File: src/rtl/alu_multiword_sequencer.sv
// alu_multiword_sequencer
// Runs one Width-bit ALU slice over NUM_WORDS cycles to perform a
// (Width*NUM_WORDS)-bit add/sub/logic operation, LSW first, with the adder
// carry chained between words through alu_CIN_Z_W_X_Y_CIN.
//
// Ports:
//   clk, rst                 clock, synchronous active-high reset
//   req_valid/req_ready      request handshake; req_op, req_a, req_b payload
//   resp_valid/resp_ready    response handshake; resp_result, resp_carry
//   resp_overflow            signed overflow (only with ALU_SEQ_OVERFLOW_EN)
//   alu_*  (out)             operand words and controls for the ALU slice
//   alu_S, alu_COUT_Z_W_X_Y_CIN (in)  combinational ALU result / carry-out
//
// Optional feature macro: ALU_SEQ_OVERFLOW_EN (adds resp_overflow).
module alu_multiword_sequencer #(
  parameter int unsigned Width     = 8,
  parameter int unsigned NUM_WORDS = 4
) (
  input  logic                         clk,
  input  logic                         rst,
  input  logic                         req_valid,
  output logic                         req_ready,
  input  logic [2:0]                   req_op,
  input  logic [Width*NUM_WORDS-1:0]   req_a,
  input  logic [Width*NUM_WORDS-1:0]   req_b,
  output logic                         resp_valid,
  input  logic                         resp_ready,
  output logic [Width*NUM_WORDS-1:0]   resp_result,
  output logic                         resp_carry,
`ifdef ALU_SEQ_OVERFLOW_EN
  output logic                         resp_overflow,
`endif
  output logic [Width-1:0]             alu_W,
  output logic [Width-1:0]             alu_X,
  output logic [Width-1:0]             alu_Y,
  output logic [Width-1:0]             alu_Z,
  output logic [1:0]                   alu_op,
  output logic                         alu_Z_controller,
  output logic                         alu_S_controller,
  output logic                         alu_W_X_Y_controller,
  output logic [1:0]                   alu_CIN_W_X_Y_CIN,
  output logic                         alu_CIN_Z_W_X_Y_CIN,
  input  logic [Width-1:0]             alu_S,
  input  logic                         alu_COUT_Z_W_X_Y_CIN
);

  localparam int unsigned TotalW = Width * NUM_WORDS;
  localparam int unsigned KW     = (NUM_WORDS > 1) ? $clog2(NUM_WORDS) : 1;
  localparam logic [KW-1:0] LastK = KW'(NUM_WORDS - 1);

  localparam logic [1:0] S_IDLE = 2'd0;
  localparam logic [1:0] S_RUN  = 2'd1;
  localparam logic [1:0] S_DONE = 2'd2;

  localparam logic [2:0] OP_ADD = 3'b000;
  localparam logic [2:0] OP_SUB = 3'b001;

  logic [1:0]        state_q, state_d;
  logic [KW-1:0]     k_q, k_d;
  logic              carry_q, carry_d;
  logic [TotalW-1:0] res_q, res_d;
  logic [TotalW-1:0] a_q, a_d;
  logic [TotalW-1:0] b_q, b_d;
  logic [2:0]        op_q, op_d;
  logic              req_ready_q, req_ready_d;
  logic              resp_valid_q, resp_valid_d;
  logic [Width-1:0]  alu_x_q, alu_x_d;
  logic [Width-1:0]  alu_z_q, alu_z_d;
  logic [1:0]        alu_op_q, alu_op_d;
  logic              alu_zc_q, alu_zc_d;
  logic              alu_sc_q, alu_sc_d;
  logic              alu_cin_q, alu_cin_d;
`ifdef ALU_SEQ_OVERFLOW_EN
  logic              ovf_q, ovf_d;
`endif

  // Op decode: in IDLE decode the incoming request so word 0 controls are
  // registered on the accept edge; afterwards decode the latched op.
  logic [2:0] dec_op;
  logic [1:0] dec_alu_op;
  logic       dec_zc;
  logic       dec_sc;
  logic       dec_arith;

  always_comb begin
    dec_op     = (state_q == S_IDLE) ? req_op : op_q;
    dec_alu_op = 2'b00;
    unique case (dec_op)
      3'b000, 3'b001: dec_alu_op = 2'b00;
      3'b100, 3'b111: dec_alu_op = 2'b01;
      3'b010, 3'b101: dec_alu_op = 2'b10;
      3'b011, 3'b110: dec_alu_op = 2'b11;
      default:        dec_alu_op = 2'b00;
    endcase
    dec_zc    = (dec_op == OP_SUB);
    dec_sc    = (dec_op >= 3'b101);
    dec_arith = (dec_op[2:1] == 2'b00);
  end

  // Next-state and datapath
  always_comb begin
    state_d   = state_q;
    k_d       = k_q;
    carry_d   = carry_q;
    res_d     = res_q;
    a_d       = a_q;
    b_d       = b_q;
    op_d      = op_q;
    alu_x_d   = '0;
    alu_z_d   = '0;
    alu_op_d  = 2'b00;
    alu_zc_d  = 1'b0;
    alu_sc_d  = 1'b0;
    alu_cin_d = 1'b0;
`ifdef ALU_SEQ_OVERFLOW_EN
    ovf_d     = ovf_q;
`endif

    unique case (state_q)
      S_IDLE: begin
        if (req_valid) begin
          op_d      = req_op;
          a_d       = req_a;
          b_d       = req_b;
          k_d       = '0;
          carry_d   = (req_op == OP_SUB);
          state_d   = S_RUN;
          alu_x_d   = req_a[Width-1:0];
          alu_z_d   = req_b[Width-1:0];
          alu_op_d  = dec_alu_op;
          alu_zc_d  = dec_zc;
          alu_sc_d  = dec_sc;
          alu_cin_d = carry_d;
`ifdef ALU_SEQ_OVERFLOW_EN
          ovf_d     = 1'b0;
`endif
        end
      end

      S_RUN: begin
        res_d[k_q*Width +: Width] = alu_S;
        if (dec_arith) carry_d = alu_COUT_Z_W_X_Y_CIN;
        k_d = k_q + KW'(1);
        if (k_q == LastK) begin
          state_d = S_DONE;
`ifdef ALU_SEQ_OVERFLOW_EN
          // Sign of operands vs. sign of final result word's top bit
          if (op_q == OP_ADD)
            ovf_d = (a_q[TotalW-1] == b_q[TotalW-1]) && (alu_S[Width-1] != a_q[TotalW-1]);
          else if (op_q == OP_SUB)
            ovf_d = (a_q[TotalW-1] != b_q[TotalW-1]) && (alu_S[Width-1] != a_q[TotalW-1]);
          else
            ovf_d = 1'b0;
`endif
        end else begin
          alu_x_d   = a_q[k_d*Width +: Width];
          alu_z_d   = b_q[k_d*Width +: Width];
          alu_op_d  = dec_alu_op;
          alu_zc_d  = dec_zc;
          alu_sc_d  = dec_sc;
          alu_cin_d = carry_d;
        end
      end

      S_DONE: begin
        if (resp_ready) state_d = S_IDLE;
      end

      default: state_d = S_IDLE;
    endcase

    req_ready_d  = (state_d == S_IDLE);
    resp_valid_d = (state_d == S_DONE);
  end

  // State registers
  always_ff @(posedge clk) begin
    if (rst) begin
      state_q      <= S_IDLE;
      k_q          <= '0;
      carry_q      <= 1'b0;
      res_q        <= '0;
      a_q          <= '0;
      b_q          <= '0;
      op_q         <= 3'b000;
      req_ready_q  <= 1'b1;
      resp_valid_q <= 1'b0;
      alu_x_q      <= '0;
      alu_z_q      <= '0;
      alu_op_q     <= 2'b00;
      alu_zc_q     <= 1'b0;
      alu_sc_q     <= 1'b0;
      alu_cin_q    <= 1'b0;
`ifdef ALU_SEQ_OVERFLOW_EN
      ovf_q        <= 1'b0;
`endif
    end else begin
      state_q      <= state_d;
      k_q          <= k_d;
      carry_q      <= carry_d;
      res_q        <= res_d;
      a_q          <= a_d;
      b_q          <= b_d;
      op_q         <= op_d;
      req_ready_q  <= req_ready_d;
      resp_valid_q <= resp_valid_d;
      alu_x_q      <= alu_x_d;
      alu_z_q      <= alu_z_d;
      alu_op_q     <= alu_op_d;
      alu_zc_q     <= alu_zc_d;
      alu_sc_q     <= alu_sc_d;
      alu_cin_q    <= alu_cin_d;
`ifdef ALU_SEQ_OVERFLOW_EN
      ovf_q        <= ovf_d;
`endif
    end
  end

  assign req_ready            = req_ready_q;
  assign resp_valid           = resp_valid_q;
  assign resp_result          = res_q;
  assign resp_carry           = carry_q;
`ifdef ALU_SEQ_OVERFLOW_EN
  assign resp_overflow        = ovf_q;
`endif
  assign alu_W                = '0;
  assign alu_Y                = '0;
  assign alu_X                = alu_x_q;
  assign alu_Z                = alu_z_q;
  assign alu_op               = alu_op_q;
  assign alu_Z_controller     = alu_zc_q;
  assign alu_S_controller     = alu_sc_q;
  assign alu_W_X_Y_controller = 1'b0;
  assign alu_CIN_W_X_Y_CIN    = 2'b00;
  // alu_cin_q mirrors the carry register while RUN, and is 0 elsewhere
  assign alu_CIN_Z_W_X_Y_CIN  = alu_cin_q;

endmodule

File: config.mk
export PLATFORM = asap7
export DESIGN_NAME = alu_multiword_sequencer
export DESIGN_NICKNAME = d
export VERILOG_FILES = /design/src/rtl/alu_multiword_sequencer.sv
export SDC_FILE = /design/constraint.sdc
export NUM_CORES = 1
export LEC_CHECK = 0
export BUFFER_PORTS_ARGS = -buffer_cell BUFx3_ASAP7_75t_R
export CAP_MARGIN = 10
export CORE_ASPECT_RATIO = 1.75
export CORE_UTILIZATION = 48
export CORNER = TC
export DETAILED_ROUTE_END_ITERATION = 6
export PLACE_DENSITY = 0.77
export SYNTH_ARGS = -nofsm -noshare
export SYNTH_HDL_FRONTEND = slang
export SYNTH_SLANG_ARGS = --single-unit
File: constraint.sdc
# times in ps, capacitances in fF
create_clock -name clk -period 210 [get_ports clk]
set_input_delay 21 -clock clk [delete_from_list [all_inputs] [get_ports clk]]
set_output_delay 21 -clock clk [all_outputs]
set_load 1 [all_outputs]
==> impl_metrics.csv, run 1 <==
group,metric,value,unit
routing,drt_iter0_drc,121,
synthesis,synth_top_area_share,44.05,%
synthesis,synth-compound-area-share,23.97,%
synthesis,synth_comb_area_leader,"compound AO/OA/AOI/OAI gates",
clocking,numCtsBuffers,9,
critical_path,arrival,297,ps
critical_path,required,277,ps
clocking,cts_tree,"done",
timing,worst_clock_skew,5.495,ps
power,power_density,13430,nW/um2
place,place_ws,-16.53,ps
routing,m3_length,982,um
place,gp_congestion,0.5209,
critical_path,crit_buf_inv,3,
synthesis,synthTopCellsByArea,"DFFHQNx1 (44%), OA211x2 (17%), NAND2x1 (10%)",
die,start_util,48.67,%
synthesis,synthCells,564,
synthesis,avgSynthCellArea,0.1291,um2
critical_path,reg2reg_depth,7,
routing,wl,1.759,mm
final_layout,nets,951,
synthesis,synth-simple-area-share,19.60,%
timing,fin_hold_ws,2.970,ps
routing,remaining_drc_errors,0,
die,core-area,149.6,um2
global_route,overflow,0,
min_path,min_path_type,"input pin to flip-flop",
power,swShare,27.11,%
global_route,first_global_vias,5910,
routing,routedWlPerCell,1.766,um
global_route,grt_use_total,10.08,%
die,die_area,206.9,um2
die,die_w,11.31,um
power,comb_power_share,25.2,%
die,die_y,18.29,um
critical_path,path_max_fanout,8,
synthesis,ys_seq_area_share,44.05,%
synthesis,syn_area,72.81,um2
die,rows,60,
synthesis,synthXorXnorAreaFrac,0,%
timing,worstMarginPinSlew,78.09,ps
critical_path,crit_slowest_cell,"DFFHQNx1",
critical_path,crit_type,"flip-flop to flip-flop",
routing,routed_via_density,6.010,
power,seq_power_share,49.0,%
clocking,clk_latency,70,ps
min_path,hold_path_depth,4,
timing,fmax,4.341,GHz
clocking,root_buffer,"BUFx4",
critical_path,cp_cell_sequence,"BUFx3 -> AND2x4 -> NAND2x2 -> BUFx6f -> BUFx12f -> NAND2x1 -> OA211x2",
timing,rsz0062_at_grt,"yes",
synthesis,synthFlopType,"DFFHQNx1",
synthesis,yosysMostFrequentCell,"DFFHQNx1",
clocking,clock_path_buffers,2,
clocking,clkTransAtPathRegs,37,ps
routing,m2_length,562,um
timing,period_share,109.7,%
power,p_int,1035,uW
timing,finalMaxSlewViolations,0,
timing,fin_ws,-20.35,ps
run_status,status,"complete, but fails checks",
power,ir_worst_vdd,0.004994,V
job,drv_cap,0,
routing,dr.pass1.iters,4,
critical_path,crit_path_end_kind,"flip-flop",
timing,hold_viol,0,
synthesis,yosysTopAreaCell,"DFFHQNx1",
timing,slew_headroom,75.60,%
routing,wl_m4,135,um
global_route,grt_pass1_wl,2.731,mm
power,p_leak,0.1051,uW
timing,finalSetupTns,-1350,ps
routing,vias,5986,
synthesis,ys_ff_latch,110,
synthesis,synth_warnings,1,
synthesis,yosysUniqueCellTypes,25,
power,p_switching,385.2,uW
synthesis,ys_async_sr_fraction,0,%
synthesis,yosys-top-cells-count,"DFFHQNx1 (110), OA211x2 (104), NAND2x1 (87)",
routing,final_antenna_net_count,0,
timing,setup_violations,108,
power,p_clk_share,25.8,%
global_route,grt_max_degree,55,
clocking,clock_sinks,110,
place,place_hpwl,1.124,mm
critical_path,cpLargestDelayFamily,"buffers and inverters",
timing,final.min_clock_period,230.4,ps
critical_path,crit_cells,7,
run_status,failed_checks,"setup timing",
place,portBuffers,135,
final_layout,drive_gt1_share,65.53,%
critical_path,critPathMaxStageDelay,64,ps
synthesis,synth_fa_ha_area_share,0,%
final_layout,synthToLayoutAreaGrowth,45.29,%
final_layout,diodes,0,
clocking,htreeDepth,3,
die,io_pins,155,
critical_path,crit_path_start_kind,"flip-flop",
## cell families (layout without fill, tap and decap cells)
kind of cell | Yosys count | count (layout)
flip-flops | 110 | 110
other | 1 | 19
AND/OR/NAND/NOR | 159 | 159
AO/OA/AOI/OAI | 155 | 155
buffers and inverters | 139 | 433
## placed cells by master, fill, tap and decap left out, types with 2 or more instances in the layout
cell,n
OAI21x1,3
INVx2,2
AND2x4,2
NOR2x1,13
INVx5,3
NAND2x2,24
NAND2x1,67
AO21x1,5
BUFx12f,7
OR2x2,17
BUFx4f,4
DFFHQNx1,109
OR3x1,6
OA21x2,39
NOR2x2,5
BUFx3,154
TIELOx1,19
INVx1,72
BUFx2,151
BUFx4,11
AOI21x1,2
OA211x2,104
AND3x1,3
BUFx6f,25
AND2x2,20
## registers in the layout, indices dropped and copies added (netlist names)
register and count:
resp_result 32, req_ready 1, alu_Z 8, op_q 3, alu_op 2, b_q 24
a_q 24, alu_CIN_Z_W_X_Y_CIN 1, alu_S_controller 1, resp_carry 1, state_q 2, alu_X 8
k_q 2, alu_Z_controller 1
## cell type report
type / instances / area, um2
fillers: 686 / 43.80
clock inverters: 4 / 0.6269
clock buffers: 12 / 1.545
well taps: 120 / 3.499
tie cells: 19 / 0.8311
flip-flops and latches: 110 / 32.09
multi-input cells: 314 / 33.30
inverters: 76 / 3.455
repair buffers: 341 / 30.44
## routing by layer
layer	GRT usage [%]	vias up	share of wire [%]
M1	-	2423	-
M2	19.27	3141	32
M3	22.78	332	56
M4	2.969	90	7.7
M5	3.621	0	4.4
M6	0	0	0
M7	0	-	0
## metrics by stage
stage | power, uW | instances | util [%] | cell area (um2)
CTS | 1401 | 977 | 68.78 | 102.9
detailed placement | 990.4 | 803 | 58.28 | 87.19
global placement | 987.2 | 803 | 58.28 | 87.19
global route | 1457 | 996 | 70.72 | 105.8
floorplan | 919.9 | 582 | - | 75.07
finish | 1421 | 996 | 70.72 | 105.8
## power groups by stage
stage          clock (uW)  combinational [uW]  sequential, uW
3_5_place_dp            0                 271             720
2_1_floorplan           0                 203             717
4_1_cts               370                 338             694
5_1_grt               386                 373             698
3_3_place_gp            0                 267             720
6_report              367                 358             696
## path summary, 6_finish.rpt
kind | startpoint | to | slack [ps]
worst max register to register | state_q[1] | a_q[21] | -20
worst min-delay path | req_b[2] | alu_Z[2] | 3
worst max-delay path | state_q[1] | a_q[21] | -20
worst min register to register | resp_result[10] | resp_result[10] | 82
## worst register-to-register path: cells and delay by family, from the launching register on
| kind | cells | stage delay [ps] |
|---|---|---|
| flops | 1 | 64 |
| compound gates | 1 | 35 |
| buf+inv | 3 | 77 |
| simple gates | 3 | 56 |
## repair_timing
| item | in CTS | in global routing |
|---|---|---|
| pin swaps | 30 | 52 |
| setup buffers | 11 | 4 |
| cloned | 13 | 3 |
| hold endpoints to repair | 106 | 27 |
| gates resized for setup | 35 | 26 |
| endpoints found under the setup margin | 105 | 109 |
| hold buffers | 134 | 12 |
(Power assumes the default switching activity.)
==> run 2: changes to the inputs <==
Settings changed: ABC_CLOCK_PERIOD_IN_PS set to 293, CORE_UTILIZATION 48 to 50, SETUP_SLACK_MARGIN set to 5.0.
Clock period 210 ps to 293 ps, I/O delays scaled along.
==> run 2 against run 1 <==
Against the previous run:
- the run now ends clean
- worst setup slack improved by 49 ps
- clock-buffer cell count rose by 1
- sequential power fell by 28%
- first-iteration DRC count fell by 28%
- highest routed layer unchanged
==> impl_metrics.csv, run 2 (synthesis gave the netlist of run 1 again) <==
group,metric,value,unit
die,core-area,142.1,um2
critical_path,crit_path_start_kind,"flip-flop",
final_layout,final_common_cell,"BUFx3",
clocking,root_buffer,"BUFx4",
die,die_area,199.8,um2
critical_path,critPathMaxStageDelay,81,ps
die,die_w,11.12,um
timing,hold_viol,0,
critical_path,required,350,ps
global_route,grt_pass1_wl,2.391,mm
die,io_pins,155,
critical_path,crit_path_end_kind,"flip-flop",
power,power_density,10790,nW/um2
clocking,numCtsBuffers,9,
die,die_y,17.96,um
global_route,overflow,0,
timing,period_share,90.16,%
routing,routedWlPerCell,1.686,um
min_path,min_to,"b_q[16]",
final_layout,drive_gt1_share,56.52,%
routing,drt_iter0_drc,87,
timing,final.min_clock_period,264.2,ps
final_layout,fillers,750,
timing,worstMarginPinSlew,128.0,ps
power,p_total,1000,uW
critical_path,reg2reg_from,"k_q[0]",
timing,rsz0062_at_grt,"no",
clocking,clock_sinks,110,
routing,remaining_drc_errors,0,
clocking,clock_path_buffers,2,
place,gp_congestion,0.5658,
min_path,min_from,"req_b[16]",
clocking,clk_latency,68,ps
final_layout,instances_no_fill,875,
min_path,hold_path_depth,3,
critical_path,ff2ff_setup_slack,29,ps
routing,final_antenna_net_count,0,
final_layout,final_cell_mix,"BUFx3 (142), DFFHQNx1 (109), OA211x2 (104)",
place,place_hpwl,1.064,mm
global_route,grt_use_total,9.085,%
clocking,post-cts-setup-buffer-count,0,
place,portBuffers,135,
clocking,cts_tree,"done",
timing,slew_headroom,60.01,%
critical_path,path_max_fanout,16,
routing,vias,5364,
job,drv_cap,0,
critical_path,cp_cell_sequence,"INVx1 -> OR3x1 -> NAND2x1 -> OA211x2",
timing,finalSetupTns,0,ps
final_layout,synthToLayoutAreaGrowth,27.33,%
power,ir_worst_vdd,0.003767,V
critical_path,arrival,321,ps
routing,wl,1.475,mm
timing,fin_hold_ws,3.389,ps
critical_path,crit_type,"flip-flop to flip-flop",
routing,dr.pass1.iters,4,
critical_path,crit_slowest_cell,"OR3x1",
timing,fmax,3.785,GHz
run_status,status,"completed",
timing,setup_violations,0,
clocking,clkTransAtPathRegs,33,ps
critical_path,reg2reg_depth,4,
place,dp.cells,780,
global_route,first_global_vias,5349,
global_route,grt_max_degree,87,
critical_path,reg2reg_to,"resp_result[5]",
final_layout,largest_reg_flops,32,
die,start_util,51.25,%
clocking,htreeDepth,3,
final_layout,diodes,0,
routing,routed_via_density,6.130,
min_path,min_path_type,"input pin to flip-flop",
timing,finalMaxSlewViolations,0,
final_layout,nets,834,
timing,worst_clock_skew,4.762,ps
die,rows,58,
power,p_leak,0.08657,uW
-- run 2: changes by cell type in the layout (fill, tap and decap cells not counted), sizes merged --
cell	previous run	this run
BUF	353	237
INV	79	78
-- run 2: per-stage QoR --
stage               utilization [%]  worst slack (ps)  area (um2)
global route                  65.26             20.08       92.71
finish                        65.26             28.83       92.71
floorplan                         -             61.14       73.60
global placement              59.36             37.48       84.33
CTS                           65.26             31.81       92.71
detailed placement            59.36             30.70       84.33
-- run 2: what timing repair did --
item                                   4_1_cts  5_1_grt
endpoints found under the hold margin      102        0
gates resized for setup                      0        0
hold buffers                                79        0
-- run 2: layout make-up --
class | instances | area, um2 | area share, %
Clock inverter | 3 | 0.5103 | 0.5504
Multi-Input combinational cell | 314 | 31.73 | 34.22
Tie cell | 19 | 0.8311 | 0.8964
Timing Repair Buffer | 224 | 18.68 | 20.14
Inverter | 76 | 3.383 | 3.648
Clock buffer | 13 | 2.114 | 2.280
Sequential cell | 110 | 32.09 | 34.61
Tap cell | 116 | 3.383 | 3.648
-- run 2: power by group --
group	internal (uW)	switching (uW)	leakage [uW]
clock network	150	153	0.00332
logic	116	82.8	0.0585
registers	478	19.4	0.0247
total	745	255	0.0866
-- run 2: worst max-delay path by stage --
stage / slack [ps] / depth (start not counted) / startpoint / endpoint
floorplan: 61 / 6 / k_q[0] / resp_result[6]
global placement: 37 / 4 / state_q[0] / a_q[28]
detailed placement: 31 / 4 / k_q[0] / resp_result[5]
CTS: 32 / 4 / k_q[0] / resp_result[5]
global route: 20 / 4 / k_q[0] / resp_result[5]
finish: 29 / 4 / k_q[0] / resp_result[5]
-- run 2: per-layer routing --
layer / global-route usage (%) / vias up / part of all wire (%) / wire length (um)
M1: - / 2189 / - / -
M6: 0 / 0 / 0 / 0
M7: 0 / - / 0 / 0
M4: 3.387 / 89 / 9.2 / 135
M5: 3.749 / 0 / 5.6 / 83
M2: 17.49 / 2784 / 33 / 487
M3: 19.54 / 302 / 52 / 768
-- run 2: critical path: cells and delay by family, from the launching register on --
family	cells	cell delay, ps
DFF	1	79
and+or+nand+nor	2	107
AOI/OAI and AO/OA	1	31
buffers and inverters	1	36
==> run 3: changes to the inputs <==
Settings changed: ABC_CLOCK_PERIOD_IN_PS 293 to 310, CORE_MARGIN set to 1.
Clock period 293 ps to 310 ps, I/O delays scaled along.
==> run 3 against run 2 <==
Against the previous run:
- clock power rose by 3%
- register-to-register slack better by 6 ps
- maximum frequency down 3.9%
- first-iteration DRC count increased by 63%
- design area increased by 0.17%
- sequential power shrank 5.6%
- critical endpoint is now resp_result[4]
- routed wire length increased by 2.5%
- die area unchanged
==> impl_metrics.csv, run 3 (synthesis gave the netlist of run 1 again) <==
group,metric,value,unit
timing,worstMarginPinSlew,129.5,ps
final_layout,fillers,773,
final_layout,final_common_cell,"BUFx3",
min_path,min_path_type,"input pin to flip-flop",
routing,vias,5364,
timing,fin_ws,34.99,ps
place,portBuffers,135,
critical_path,ff2ff_setup_slack,35,ps
final_layout,nets,835,
critical_path,crit_path_start_kind,"flip-flop",
global_route,grt_use_total,9.312,%
final_layout,synthToLayoutAreaGrowth,27.55,%
min_path,min_to,"alu_CIN_Z_W_X_Y_CIN",
power,power_density,10450,nW/um2
critical_path,required,363,ps
die,io_pins,155,
clocking,clkTransAtPathRegs,30,ps
global_route,grt_max_degree,87,
timing,finalMaxSlewViolations,0,
critical_path,reg2reg_from,"state_q[1]",
timing,rsz0062_at_grt,"no",
die,rows,58,
timing,finalSetupTns,0,ps
clocking,clock_path_buffers,2,
critical_path,arrival,328,ps
timing,worst_clock_skew,4.280,ps
timing,final.min_clock_period,275.0,ps
final_layout,final_cell_mix,"BUFx3 (144), DFFHQNx1 (109), OA211x2 (104)",
routing,m3_length,798,um
clocking,numCtsBuffers,9,
routing,final_antenna_net_count,0,
global_route,grt_pass1_wl,2.419,mm
min_path,hold_path_depth,3,
power,p_leak,0.08717,uW
critical_path,reg2reg_depth,4,
clocking,cts_tree,"done",
timing,fin_hold_ws,3.779,ps
critical_path,path_max_fanout,16,
routing,routed_via_density,6.123,
place,place_ws,39.79,ps
power,ir_worst_vdd,0.004875,V
run_status,status,"completed",
final_layout,drive_gt1_share,56.58,%
routing,routedWlPerCell,1.726,um
clocking,cts_resized,0,
critical_path,crit_type,"flip-flop to flip-flop",
critical_path,reg2reg_to,"resp_result[4]",
timing,period_share,88.71,%
min_path,min_from,"alu_COUT_Z_W_X_Y_CIN",
clocking,clk_latency,66,ps
routing,remaining_drc_errors,0,
place,place_hpwl,1.081,mm
routing,drt_iter0_drc,142,
timing,setup_violations,0,
global_route,overflow,0,
routing,wl_m4,120,um
routing,topRoutingLayerUsed,"M5",
die,die_y,17.96,um
critical_path,crit_path_end_kind,"flip-flop",
timing,slew_headroom,59.52,%
routing,dr.pass1.iters,4,
clocking,root_buffer,"BUFx4",
global_route,first_global_vias,5286,
timing,fmax,3.636,GHz
power,p_total,970.3,uW
clocking,htreeDepth,3,
die,core-area,142.1,um2
die,start_util,51.25,%
die,die_w,11.12,um
job,drv_cap,0,
place,gp_congestion,0.5528,
clocking,clock_sinks,110,
routing,wl,1.512,mm
timing,hold_viol,0,
die,die_area,199.8,um2
final_layout,diodes,0,
final_layout,largest_reg_flops,32,
routing,m2_length,498,um
run 3: cell types whose count changed in the layout (fill, tap and decap cells not counted), sizes merged:
| cell | previous run | this run |
|---|---|---|
| CKINVDC | 1 | 0 |
| INV | 78 | 77 |
| BUF | 237 | 240 |
run 3: final cells by class:
class / count / area, um2 / share of cell area [%]
sequential: 110 / 32.09 / 34.55
multi-input combinational: 314 / 31.73 / 34.16
tap: 116 / 3.383 / 3.642
timing repair buffer: 225 / 18.72 / 20.16
clock buffer: 15 / 2.668 / 2.873
tie: 19 / 0.8311 / 0.8948
inverter: 76 / 3.383 / 3.642
clock inverter: 1 / 0.07290 / 0.07849
run 3: repair_timing:
action / 4_1_cts / 5_1_grt
hold endpoints to repair: 100 / 2
setup buffers: 0 / 0
hold buffers: 76 / 2
run 3: worst max path at each step:
stage / from / endpoint / cells past startpoint
global placement: state_q[1] / resp_result[0] / 4
floorplan: k_q[0] / resp_result[6] / 6
global route: state_q[1] / resp_result[7] / 4
CTS: state_q[1] / resp_result[7] / 4
finish: state_q[1] / resp_result[4] / 4
detailed placement: state_q[1] / resp_result[4] / 4
run 3: through the flow:
stage | instances | util [%] | area [um2]
final | 876 | 65.37 | 92.87
after detailed placement | 782 | 59.44 | 84.45
after floorplan | 582 | - | 73.60
after global routing | 876 | 65.37 | 92.87
after CTS | 874 | 65.27 | 92.73
after global placement | 782 | 59.44 | 84.45
run 3: power by group:
group / total (uW) / internal, uW / switching, uW
clock network: 311 / 175 / 136
registers: 470 / 452 / 17.9
logic: 189 / 110 / 79.0
run 3: routing by layer:
metal	track usage, %	vias to the layer above
M7	0	-
M6	0	0
M5	4.136	0
M4	2.880	100
M3	20.74	294
M2	17.31	2779
M1	-	2191
run 3: worst max-delay path: stages (launching register included):
cell and delay [ps]:
DFFHQNx1 99, NAND2x1 26, OR3x1 78, NAND2x1 26
OA211x2 30
